<file path="config.mk">
export PLATFORM = asap7
export DESIGN_NAME = add_sub_arbiter
export DESIGN_NICKNAME = d
export VERILOG_FILES = /design/src/rtl/add_sub_arbiter.sv
export SDC_FILE = /design/constraint.sdc
export NUM_CORES = 1
export LEC_CHECK = 0
export ABC_AREA = 1
export BUFFER_PORTS_ARGS = -buffer_cell BUFx4_ASAP7_75t_R
export CORE_MARGIN = 3
export CORE_UTILIZATION = 54
export CORNER = TC
export CTS_CLUSTER_SIZE = 16
export DETAILED_ROUTE_END_ITERATION = 6
export HOLD_SLACK_MARGIN = 12.0
export PLACE_DENSITY = 0.89
export SKIP_LAST_GASP = 1
export SLEW_MARGIN = 10
export SYNTH_ARGS = -nofsm -noshare
export SYNTH_HDL_FRONTEND = slang
export SYNTH_SLANG_ARGS = --single-unit
export TNS_END_PERCENT = 10
</file>
<file path="constraint.sdc">
# times in ps, capacitances in fF
create_clock -name clk -period 426 [get_ports clk]
set_input_delay 85.2 -clock clk [delete_from_list [all_inputs] [get_ports clk]]
set_output_delay 85.2 -clock clk [all_outputs]
set_load 0.5 [all_outputs]
</file>
<file path="src/rtl/add_sub_arbiter.sv">
// rtl/add_sub_arbiter.sv - two-requester arbiter for a shared add/sub datapath
// Per-requester shadow accumulators; one command in flight; round-robin on contention.
module add_sub_arbiter #(
  parameter int WIDTH  = 8,
  parameter int DP_LAT = 1
) (
  input  logic             clk,
  input  logic             rst_n,
  input  logic             req0_valid,
  output logic             req0_ready,
  input  logic [WIDTH-1:0] req0_a,
  input  logic [WIDTH-1:0] req0_b,
  input  logic             req0_sub,
  input  logic             req0_acc,
  input  logic             req1_valid,
  output logic             req1_ready,
  input  logic [WIDTH-1:0] req1_a,
  input  logic [WIDTH-1:0] req1_b,
  input  logic             req1_sub,
  input  logic             req1_acc,
  input  logic [1:0]       acc_clr,
  output logic             rsp_valid,
  input  logic             rsp_ready,
  output logic             rsp_id,
  output logic [WIDTH-1:0] rsp_z,
  output logic             rsp_carry,
  output logic             rsp_ovf,
  output logic [WIDTH-1:0] dp_a,
  output logic [WIDTH-1:0] dp_b,
  output logic             dp_sel,
  output logic             dp_addsub,
  input  logic [WIDTH-1:0] dp_z,
  input  logic             dp_carry,
  input  logic             dp_ovf
);

  localparam int CW = (DP_LAT < 1) ? 1 : $clog2(DP_LAT + 1);

  typedef enum logic [1:0] {IDLE, WAIT, RESP} state_t;

  state_t           state, state_nxt;
  logic             prio;
  logic [WIDTH-1:0] shadow0, shadow1;
  logic [CW-1:0]    cnt;
  logic             gnt0, gnt1;
  logic             accept, rsp_hs;

  // On contention the priority pointer picks; otherwise the lone requester wins.
  always_comb begin
    gnt0 = req0_valid;
    gnt1 = req1_valid;
    if (req0_valid && req1_valid) begin
      gnt0 = ~prio;
      gnt1 = prio;
    end
  end

  always_ff @(posedge clk or negedge rst_n) begin
    if (!rst_n) state <= IDLE;
    else        state <= state_nxt;
  end

  always_comb begin
    state_nxt  = state;
    req0_ready = 1'b0;
    req1_ready = 1'b0;
    rsp_valid  = 1'b0;
    accept     = 1'b0;
    rsp_hs     = 1'b0;
    case (state)
      IDLE: begin
        req0_ready = gnt0;
        req1_ready = gnt1;
        accept     = gnt0 | gnt1;
        if (accept) state_nxt = WAIT;
      end
      WAIT: begin
        if (cnt == '0) state_nxt = RESP;
      end
      RESP: begin
        rsp_valid = 1'b1;
        rsp_hs    = rsp_ready;
        if (rsp_ready) state_nxt = IDLE;
      end
      default: state_nxt = IDLE;
    endcase
  end

  assign dp_sel = 1'b0;

  // Operands are held from accept until the next accept, so the datapath sees stable inputs.
  always_ff @(posedge clk or negedge rst_n) begin
    if (!rst_n) begin
      rsp_id    <= 1'b0;
      rsp_z     <= '0;
      rsp_carry <= 1'b0;
      rsp_ovf   <= 1'b0;
      dp_a      <= '0;
      dp_b      <= '0;
      dp_addsub <= 1'b0;
      cnt       <= '0;
    end else begin
      if (accept) begin
        rsp_id    <= gnt1;
        dp_a      <= gnt1 ? (req1_acc ? shadow1 : req1_a) : (req0_acc ? shadow0 : req0_a);
        dp_b      <= gnt1 ? req1_b : req0_b;
        dp_addsub <= gnt1 ? req1_sub : req0_sub;
        cnt       <= CW'(DP_LAT);
      end else if (state == WAIT) begin
        if (cnt == '0) begin
          rsp_z     <= dp_z;
          rsp_carry <= dp_carry;
          rsp_ovf   <= dp_ovf;
        end else begin
          cnt <= cnt - 1'b1;
        end
      end
    end
  end

  // Clear is written last so it overrides a coincident result write-back.
  always_ff @(posedge clk or negedge rst_n) begin
    if (!rst_n) begin
      prio    <= 1'b0;
      shadow0 <= '0;
      shadow1 <= '0;
    end else begin
      if (rsp_hs) begin
        prio <= ~rsp_id;
        if (rsp_id) shadow1 <= rsp_z;
        else        shadow0 <= rsp_z;
      end
      if (acc_clr[0]) shadow0 <= '0;
      if (acc_clr[1]) shadow1 <= '0;
    end
  end

endmodule

</file>
# After elaboration in Yosys (flattened, before gate mapping)
# Index checks and enable logic that the tools add are counted.
dict set report op_classes {
  eq_ne 6
  shift 0
  n_addsub 1
  bitwise 5
  reduce_logical 10
  order_cmp 0
  muxes 25
  div_mod_pow 0
  multipliers 0
}
# op count
set op_table {}
lappend op_table {{8-bit two-way mux} 10}
lappend op_table {{1-bit two-way mux} 11}
lappend op_table {{2-bit != test, second input constant} 4}
lappend op_table {{2-bit nonzero test} 4}
lappend op_table {{2-bit two-way mux} 3}
lappend op_table {{2-bit one-hot mux with 3 select lines} 1}
lappend op_table {{3-bit AND reduction} 2}
lappend op_table {{1-bit NOT} 4}
lappend op_table {{2-bit AND reduction} 2}
lappend op_table {{2-bit by 1-bit == test with 1-bit output, second input constant} 1}
lappend op_table {{2-bit == test, second input constant} 1}
lappend op_table {{2-bit zero test} 1}
lappend op_table {{1-bit logical AND} 1}
lappend op_table {{1-bit bitwise OR} 1}
lappend op_table {{1-bit subtractor, second input constant} 1}
dict set report totals {
  inputBits 53
  ram_bits 0
  latch_bits 0
  output_inout_bits 32
  reg_bits 48
  mem_count 0
  word_cells 59
  mem_bits_ro 0
}

# Logic depth before layout (Yosys ltp)
# Gate-level depths: netlist of run 1.
dict set report logic_depth {
  depth_word 6
  mapped_depth 6
  ltp_nobuf 5
}

# Worst setup path before layout of run 1
# OpenSTA, ideal clock, no wires.
dict set report synth_path {
  path_kind {input to output}
  start {input req1_valid}
  end {output req0_ready}
  n_path_buf 2
  arrival_time_ps 201.4
  path_stages 5
  required_time_ps 340.8
  path_slack_ps 139.4
  path_cell_list {INVx1 AO21x1 BUFx3 BUFx3 AND2x2}
}
dict set report synth_via {
  elab_chain_cells 3
}
# item line_no
set synth_lines {}
lappend synth_lines {{start: declaration} 15} ;# input logic req1_valid,
lappend synth_lines {{1-bit logical AND} 52} ;# if (req0_valid && req1_valid) begin
lappend synth_lines {{1-bit two-way mux} 52}
lappend synth_lines {{1-bit two-way mux} 70} ;# case (state)
lappend synth_lines {{end: declaration} 10} ;# output logic req0_ready,
# No other way between the ends.

# Worst setup path in the final report of run 1
dict set report layout_path {
  start {register state[1]}
  end {output req0_ready}
}
dict set report layout_via {
  elab_chain_cells 2
}
# item line_no
set layout_lines {}
lappend layout_lines {{start: declaration} 41} ;# state_t state, state_nxt;
lappend layout_lines {{start signal: assignment} 60} ;# else state <= state_nxt;
lappend layout_lines {{2-bit zero test} 70}
lappend layout_lines {{1-bit two-way mux} 70}
# No other way between the ends.

==> metrics.csv, run 1 <==
metric,value,unit
result of the run,finished clean,
CTS clock-pin slew for the worst setup and hold paths,41,ps
min setup slack post-route,99.6,ps
ys async rst share,100,%
number of antenna-violating nets in the routed design,0,
most frequent cells after synthesis,"NAND2x1_ASAP7_75t_R (74), INVx1_ASAP7_75t_R (53), DFFASRHQNx1_ASAP7_75t_R (48)",
final cell utilization of the core,73.2,%
vias in the first global route,2925,
M4 routed wirelength,179,um
Total Power,638,uW
max-cap violations,0,
deepest level of the CTS H-tree,2,
RSZ-0062 raised after global routing,no,
main area contributors after synthesis,"DFFASRHQNx1_ASAP7_75t_R (43%), NAND2x1_ASAP7_75t_R (15%), OAI21x1_ASAP7_75t_R (10%)",
routed length on M2,291,um
launching element type of the critical path,flop,
Worst EP required,341,ps
post-route worst hold slack,40.8,ps
die height,14.8,um
number of instances in the synthesized netlist,326,
register bit count reported by yosys,48,
Starting Density,57.3,%
half-perimeter wire length of the detailed placement result,808,um
worst slack after detailed placement,121,ps
M3 layer wire length in the routed design,403,um
Avg Vias per Cell,5.77,
CTS tree,built,
Mean Syn Cell Area,0.129,sq um
area added between synthesis and finish,27.7,%
Placer Congestion,0.553,
initial drt markers,51,
num ports,85,
primary flip-flop cell chosen by synthesis mapping,DFFASRHQNx1_ASAP7_75t_R,
number of gates resized after cts,0,
wire length of the first global-routing pass,1510,um
worst-case clock buffer depth,2,
top-count cell post-synth,NAND2x1_ASAP7_75t_R,
"wirelength, routed",965,um
Global Route Usage Sum,5.52,%
library cell with the largest summed area after synthesis,DFFASRHQNx1_ASAP7_75t_R,
highest fanout seen on the critical path,5,
total CTS buffers,5,
Crit. End Element,primary output,
highest attainable clock frequency,3060,MHz
clock sink count,48,
area of the placeable core,73.2,sq um
average wire per standard cell,1.88,um
pins over their slew limit,0,
total of hold buffers inserted after clock tree synthesis,0,
Final Skew,6.26,ps
final number of setup-violating endpoints,0,
Skew-Pair Late Insertion Delay,57,ps
die footprint,219,sq um
num rows,31,
maximum number of pins on one net before global-route repair,49,
static power due to leakage,34.9,nW
Worst Setup Path Type,reg2out,
Slew headroom,62.5,%
length of the first detailed-routing pass in iterations,2,
Post-CTS Setup Repair Bufs,0,
count of cell types in the netlist,20,
global route total overflow,0,
share of Yosys cell area claimed by the top area cell type,43.4,%
part of the Yosys area used for sequential elements,43.4,%
Chip Width,14.8,um
via count,2956,
post-synthesis instance area,41.9,sq um
number of I/O port buffers,83,
Sum Neg Setup Slack,0,ps
fillers,413,
clk root buf,BUFx2_ASAP7_75t_R,
Power Dens Cells,11900,nW/um^2
number of inserted diodes,0,
share of layout cells above drive strength 1,23.3,%
VDD IR-drop max,3.82,mV
remaining routing DRC violations,0,
class of the worst hold path,in2async,
number of nets in the layout,502,
slew of the pin with the lowest slew margin,120,ps
endpoint arrival time on the critical path,241,ps
number of failing hold endpoints at the final stage,0,
"Min Clock Period, post-route",326,ps
number of warnings printed during yosys synthesis,1,
Final Cycle Share,76.6,%
==> flip-flops by register name (all words and copies together), names as in the netlist <==
name and cells:
dp_a 8, dp_b 8, rsp_z 8, shadow0 8
shadow1 8, state 2, cnt 1, dp_addsub 1
prio 1, rsp_carry 1, rsp_id 1, rsp_ovf 1
==> critical path, cell delays in order (launching register included) <==
cell and delay, ps:
DFFASRHQNx1_ASAP7_75t_R 87, NAND2x1_ASAP7_75t_R 33, AOI21x1_ASAP7_75t_R 16, AND2x2_ASAP7_75t_R 22, BUFx4_ASAP7_75t_R 25
==> worst paths after layout <==
kind | start | end | slack (ps) | depth (start not counted)
worst max-delay path | state[1] | req0_ready | 100 | 4
worst min-delay path | rst_n | rsp_ovf | 41 | 1
worst max register to register | state[1] | dp_a[7] | 127 | 6
worst min register to register | rsp_carry | rsp_carry | 69 | 2
max in group asynchronous | rst_n | dp_a[7] | 351 | 1
min in group clk | req0_b[1] | dp_b[1] | 47 | 3
==> layout by cell type (no fill, tap or decap) <==
cell type and instances:
NOR3x1_ASAP7_75t_R 1, OAI21x1_ASAP7_75t_R 37, NOR2x1_ASAP7_75t_R 45, BUFx2_ASAP7_75t_R 6
TIELOx1_ASAP7_75t_R 1, INVx3_ASAP7_75t_R 2, BUFx10_ASAP7_75t_R 1, INVx1_ASAP7_75t_R 53
TIEHIx1_ASAP7_75t_R 48, AO21x1_ASAP7_75t_R 15, AND3x1_ASAP7_75t_R 11, DFFASRHQNx1_ASAP7_75t_R 48
NAND3x1_ASAP7_75t_R 1, AOI21x1_ASAP7_75t_R 11, NAND2x1_ASAP7_75t_R 74, OA21x2_ASAP7_75t_R 9
AND2x2_ASAP7_75t_R 1, BUFx4_ASAP7_75t_R 83, INVx2_ASAP7_75t_R 1, BUFx3_ASAP7_75t_R 2
==> metal layers <==
metal / part of all wire [%] / track usage [%]
M5: 9.3 / 3.13
M6: 0 / 0
M4: 19 / 4.28
M3: 42 / 9.70
M2: 30 / 10.4
M7: 0 / 0
==> power by group <==
group,switching (mW),internal (mW)
registers,0.0413,0.200
clock network,0.0427,0.0251
logic,0.174,0.156
total,0.258,0.380
==> per-stage QoR <==
stage	instances	area [sq um]
2_1_floorplan	373	44.0
3_3_place_gp	504	52.9
3_5_place_dp	504	52.9
4_1_cts	512	53.6
5_1_grt	512	53.6
6_report	512	53.6
==> cell families after synthesis <==
family	count (synthesis)	synth area share [%]
and+or+nand+nor	133	28.1
DFF	48	43.4
AOI/OAI and AO/OA	72	18.7
buffers and inverters	71	9.63
other	2	0.209
==> cell type report <==
| type | count | area, sq um | share of cell area (%) |
|---|---|---|---|
| repair buffers | 85 | 8.65 | 16.1 |
| multi-input cells | 205 | 19.6 | 36.6 |
| clock buffers | 7 | 0.642 | 1.20 |
| well taps | 62 | 1.81 | 3.38 |
| clock inverters | 1 | 0.0729 | 0.136 |
| inverters | 55 | 2.45 | 4.57 |
| tie cells | 49 | 2.14 | 4.00 |
| flip-flops and latches | 48 | 18.2 | 34.0 |
(Power assumes the default switching activity.)
==> inputs of run 2 (changes only) <==
- CORE_UTILIZATION: 54 -> 49
- PLACE_DENSITY: 0.89 -> 0.85
- clock period: 426 -> 280 ps (I/O delays scaled with it)
==> metrics.csv, run 2 (same netlist as run 1, synthesis figures left out) <==
metric,value,unit,change
share of layout cells above drive strength 1,24.7,%,+1.4 points
Avg Vias per Cell,5.57,,-3.5%
routed length on M2,312,um,+7.2%
number of failing hold endpoints at the final stage,0,,unchanged
area taken by multi-input logic gates,19.6,sq um,unchanged
Sum Neg Setup Slack,0,ps,unchanged
CTS tree,built,,
Placer Congestion,0.546,,-1.2%
static power due to leakage,35.6,nW,+2.0%
Power Dens Cells,18100,nW/um^2,+52%
deepest level of the CTS H-tree,2,,unchanged
number of antenna-violating nets in the routed design,0,,unchanged
M4 routed wirelength,148,um,-17%
VDD IR-drop max,5.38,mV,+41%
"commonest non-fill, non-tap cells in the layout","BUFx4_ASAP7_75t_R (83), NAND2x1_ASAP7_75t_R (74), INVx1_ASAP7_75t_R (52)",,
Final Skew,5.09,ps,-1.17 ps
maximum single-stage delay on the critical path,70,ps,-17 ps
result of the run,finished clean,,
post-route worst hold slack,21.4,ps,-19.4 ps
number of I/O port buffers,83,,unchanged
highest fanout seen on the critical path,2,,-3
placed cells,509,,+0.99%
Crit. End Element,primary output,,
via count,2914,,-1.4%
total CTS buffers,5,,unchanged
endpoint arrival time on the critical path,211,ps,-30 ps
launching element type of the critical path,flop,,
num ports,85,,unchanged
maximum number of pins on one net before global-route repair,49,,unchanged
"wirelength, routed",936,um,-3.0%
die footprint,233,sq um,+6.0%
Global Route Usage Sum,4.99,%,-0.53 points
M3 layer wire length in the routed design,384,um,-4.7%
number of nets in the layout,509,,+1.4%
Skew-Pair Late Insertion Delay,56,ps,about the same
worst-case clock buffer depth,2,,unchanged
die height,15.3,um,+3.0%
critical path buffer and inverter count,1,,unchanged
Chip Width,15.3,um,+3.0%
Worst Setup Path Type,reg2out,,
pins over their slew limit,0,,unchanged
slew of the pin with the lowest slew margin,125,ps,+4.83 ps
cells along the critical path,"NAND2x1, AOI21x1, AND2x2, BUFx4",,
clock sink count,48,,unchanged
class of the worst hold path,in2reg,,
CTS clock-pin slew for the worst setup and hold paths,39,ps,-2 ps
final number of setup-violating endpoints,0,,unchanged
average wire per standard cell,1.79,um,-5.0%
num rows,33,,+6.5%
critical path's slowest cell,DFFASRHQNx1_ASAP7_75t_R,,
"Min Clock Period, post-route",267,ps,
most common library cell in the layout ignoring fill and taps,BUFx4_ASAP7_75t_R,,
max-cap violations,0,,unchanged
Slew headroom,60.9,%,-1.5 points
Finished Layout Cells,523,,+2.1%
Worst EP required,224,ps,-117 ps
area added between synthesis and finish,29.4,%,
length of the first detailed-routing pass in iterations,4,,+2
clk root buf,BUFx2_ASAP7_75t_R,,
wire length of the first global-routing pass,1480,um,-2.0%
number of inserted diodes,0,,unchanged
global route total overflow,0,,unchanged
crit-path leading delay family,flip-flops,,
remaining routing DRC violations,0,,unchanged
vias in the first global route,3008,,+2.8%
Total Power,981,uW,+54%
area used by sequential logic in the layout,18.2,sq um,unchanged
Starting Density,51.3,%,-6.0 points
final cell utilization of the core,66.3,%,-6.8 points
initial drt markers,45,,-12%
fillers,457,,+11%
RSZ-0062 raised after global routing,no,,
Final Cycle Share,95.4,%,
highest attainable clock frequency,3750,MHz,
area of the placeable core,81.8,sq um,+12%
half-perimeter wire length of the detailed placement result,787,um,-2.6%
==> run 2: changes by cell type in the layout (fill, tap and decap cells not counted), sizes merged <==
cell and change:
INV -1, BUF +8
==> run 2: per-layer routing <==
metal | track usage, % | vias to the layer above | share of wire, %
M1 | - | 1200 | -
M2 | 9.36 | 1508 | 33
M3 | 8.57 | 157 | 41
M4 | 3.97 | 49 | 16
M5 | 2.99 | 0 | 9.6
M6 | 0 | 0 | 0
M7 | 0 | - | 0
==> run 2: worst reg2reg max path: stages (launching register included) <==
cell,delay [ps]
DFFASRHQNx1_ASAP7_75t_R,71
BUFx3_ASAP7_75t_R,29
INVx1_ASAP7_75t_R,18
NAND3x1_ASAP7_75t_R,23
OAI21x1_ASAP7_75t_R,49
NAND2x1_ASAP7_75t_R,24
NAND2x1_ASAP7_75t_R,18
==> run 2: metrics by stage <==
| step | area [sq um] | worst slack, ps |
|---|---|---|
| floorplan | 44.0 | 26.4 |
| global placement | 53.1 | 37.5 |
| detailed placement | 53.1 | 28.8 |
| CTS | 54.2 | 6.70 |
| global route | 54.3 | 3.26 |
| finish | 54.3 | 13.0 |
==> run 2: final cells by class <==
class / count / area share (%)
multi-input combinational: 205 / 36.1
sequential: 48 / 33.5
timing repair buffer: 92 / 17.0
inverter: 55 / 4.54
tie: 49 / 3.95
tap: 66 / 3.55
clock buffer: 8 / 1.26
==> run 2: power breakdown <==
part           leakage, nW  switching [mW]  internal (mW)  total [mW]
clock                0.716          0.0611         0.0371      0.0982
sequential            7.92          0.0504          0.304       0.354
combinational         27.0           0.277          0.252       0.529
==> run 2: final timing paths <==
path,from,to,slack [ps],cells after the start
hold / removal,req0_b[5],dp_b[5],21,3
max in group asynchronous,rst_n,dp_b[5],215,2
setup reg to reg,state[1],shadow0[4],33,6
setup / recovery,state[0],req0_ready,13,4
min in group asynchronous,rst_n,prio,24,2
hold reg to reg,rsp_ovf,rsp_ovf,68,2
==> run 2: repair_timing <==
item	4_1_cts	5_1_grt
endpoints found under the setup margin	3	1
pin swaps	1	0
resized for setup	0	1
setup buffers	5	0
hold buffers	0	1
endpoints found under the hold margin	0	1
==> inputs of run 3 (changes only) <==
- ABC_AREA: 1 -> default
- CORE_UTILIZATION: 49 -> 48
==> metrics.csv, run 3 <==
metric,value,unit,change
VDD IR-drop max,4.39,mV,-19%
Skew-Pair Late Insertion Delay,58,ps,+2 ps
placed cells,440,,-14%
highest attainable clock frequency,3650,MHz,-2.7%
CTS tree,built,,
M4 GRT Util,4.14,%,+0.17 points
ys async rst share,100,%,unchanged
number of failing hold endpoints at the final stage,0,,unchanged
M4 routed wirelength,141,um,-4.7%
initial drt markers,51,,+13%
number of inserted diodes,0,,unchanged
logic gate share of total power,51.1,%,-2.8 points
via count,2746,,-5.8%
average wire per standard cell,1.94,um,+8.1%
share of layout cells above drive strength 1,42.5,%,+18 points
routed length on M2,260,um,-17%
Sw Share,36.2,%,-3.3 points
number of warnings printed during yosys synthesis,1,,unchanged
Worst EP required,224,ps,about the same
number of antenna-violating nets in the routed design,0,,unchanged
Worst setup startpoint,state[1],,
Finished Layout Cells,462,,-12%
Starting Density,49.8,%,-1.5 points
most crowded layer after global routing,M3,,
maximum number of pins on one net before global-route repair,49,,unchanged
Crit. End Element,primary output,,
"wirelength, routed",894,um,-4.5%
Mean Syn Cell Area,0.148,sq um,+15%
top-count cell post-synth,DFFASRHQNx1_ASAP7_75t_R,,
area added between synthesis and finish,34.8,%,
"commonest non-fill, non-tap cells in the layout","BUFx4_ASAP7_75t_R (82), DFFASRHQNx1_ASAP7_75t_R (48), TIEHIx1_ASAP7_75t_R (48)",,
Power Dens Cells,17400,nW/um^2,-3.9%
length of the first detailed-routing pass in iterations,4,,unchanged
Final Skew,6.65,ps,+1.56 ps
post-synthesis instance area,38.1,sq um,-9.1%
launch instance of the worst min-delay path,dp_z[5],,
register bit count reported by yosys,48,,unchanged
grt M2 use,7.65,%,-1.7 points
total CTS buffers,5,,unchanged
number of instances in the synthesized netlist,258,,-21%
wire length of the first global-routing pass,1360,um,-8.0%
slew of the pin with the lowest slew margin,139,ps,+13.5 ps
most common library cell in the layout ignoring fill and taps,BUFx4_ASAP7_75t_R,,
share of Yosys cell area claimed by the top area cell type,47.8,%,+4.4 points
Final Instance Area,51.4,sq um,-5.4%
number of I/O port buffers,83,,unchanged
half-perimeter wire length of the detailed placement result,761,um,-3.4%
"Min Clock Period, post-route",274,ps,+7.31 ps
M3 usage in global routing,8.69,%,+0.13 points
Seq pwr share,38.7,%,+2.6 points
highest fanout seen on the critical path,5,,+3
pins over their slew limit,0,,unchanged
max-cap violations,0,,unchanged
library cell with the largest summed area after synthesis,DFFASRHQNx1_ASAP7_75t_R,,
die footprint,222,sq um,-4.4%
Placer Congestion,0.564,,+3.4%
global route total overflow,0,,unchanged
primary flip-flop cell chosen by synthesis mapping,DFFASRHQNx1_ASAP7_75t_R,,
post-route worst hold slack,17.1,ps,-4.30 ps
Chip Width,14.9,um,-2.2%
count of cell types in the netlist,26,,+30%
most frequent cells after synthesis,"DFFASRHQNx1_ASAP7_75t_R (48), INVx1_ASAP7_75t_R (31), AO21x1_ASAP7_75t_R (25)",,
static power due to leakage,35.3,nW,-0.93%
vias in the first global route,2631,,-13%
deepest level of the CTS H-tree,2,,unchanged
part of the Yosys area used for sequential elements,47.8,%,+4.4 points
die height,14.9,um,-2.2%
RSZ-0062 raised after global routing,yes,,
Sum Neg Setup Slack,0,ps,unchanged
Post-DP Area,49.4,sq um,-6.9%
beginning of the worst register-to-register path,state[1],,
main area contributors after synthesis,"DFFASRHQNx1_ASAP7_75t_R (48%), OAI22x1_ASAP7_75t_R (6.1%), AO21x1_ASAP7_75t_R (5.7%)",,
proportion of power drawn by the clock network,10.3,%,+0.3 points
final number of setup-violating endpoints,0,,unchanged
Worst Setup Path Type,reg2out,,
clk root buf,BUFx2_ASAP7_75t_R,,
Global Route Usage Sum,4.74,%,-0.25 points
CTS clock-pin slew for the worst setup and hold paths,47,ps,+7 ps
Switching Power,323,uW,-17%
num ports,85,,unchanged
launching element type of the critical path,flop,,
remaining routing DRC violations,0,,unchanged
endpoint arrival time on the critical path,218,ps,+7 ps
class of the worst hold path,in2reg,,
Slew headroom,56.7,%,-4.2 points
Avg Vias per Cell,5.94,,+6.7%
internal power component,569,uW,-4.1%
area of the placeable core,76.5,sq um,-6.5%
M3 layer wire length in the routed design,397,um,+3.4%
result of the run,finished clean,,
num rows,32,,-3.0%
worst-case clock buffer depth,2,,unchanged
Final Cycle Share,98.0,%,+2.6 points
number of nets in the layout,450,,-12%
clock sink count,48,,unchanged
[run 3: cells by family (layout without fill, tap and decap cells)]
kind of cell | after synthesis | after routing | synth area share, %
compound gates | 79 | 79 | 25.6
simple gates | 78 | 78 | 18.3
buf+inv | 51 | 144 | 8.11
flops | 48 | 48 | 47.8
other cells | 2 | 49 | 0.230
[run 3: critical path: stages, from the launching register on]
cell and delay [ps]:
DFFASRHQNx1_ASAP7_75t_R 74, BUFx3_ASAP7_75t_R 29, INVx1_ASAP7_75t_R 13, AND2x2_ASAP7_75t_R 22
BUFx4_ASAP7_75t_R 23
[run 3: final cells by class]
class	count	area [sq um]
Inverter	34	1.56
Tap cell	64	1.87
Fill cell	401	25.2
Multi-Input combinational cell	157	16.7
Clock inverter	3	0.467
Tie cell	49	2.14
Timing Repair Buffer	102	10.0
Sequential cell	48	18.2
Clock buffer	5	0.365
[run 3: repair_timing]
item	CTS	global route
hold buffers	1	7
endpoints found under the setup margin	2	2
resized for setup	0	1
setup buffers	4	2
pin swaps	1	1
endpoints found under the hold margin	4	7
[run 3: worst paths after layout]
kind | end | slack, ps | cells after the start
worst max-delay path | rsp_valid | 6 | 4
worst min-delay path | rsp_z[5] | 17 | 2
worst max register to register | shadow0[7] | 37 | 5
worst min register to register | shadow0[1] | 56 | 1
max in group asynchronous | dp_b[3] | 211 | 2
min in group asynchronous | state[0] | 19 | 2
[run 3: per-stage QoR]
| step | total power [mW] | utilization [%] | setup slack, ps |
|---|---|---|---|
| final | 0.892 | 67.1 | 5.70 |
| after global placement | 0.785 | 64.6 | 46.4 |
| after global routing | 0.934 | 67.1 | -3.08 |
| after CTS | 0.892 | 66.2 | 0.140 |
| after detailed placement | 0.794 | 64.6 | 41.5 |
| after floorplan | 0.631 | - | 66.5 |
[run 3: power by group through the flow]
stage               logic, mW  clock network (mW)  registers, mW
finish                  0.455              0.0917          0.345
global route            0.483              0.0999          0.350
CTS                     0.454              0.0932          0.345
detailed placement      0.438                   0          0.357
global placement        0.431                   0          0.355
floorplan               0.285                   0          0.346
[run 3: routing by layer]
layer | up-vias | share of wire [%]
M1 | 1078 | -
M2 | 1430 | 29
M3 | 171 | 44
M4 | 67 | 16
M5 | 0 | 11
M6 | 0 | 0
M7 | - | 0
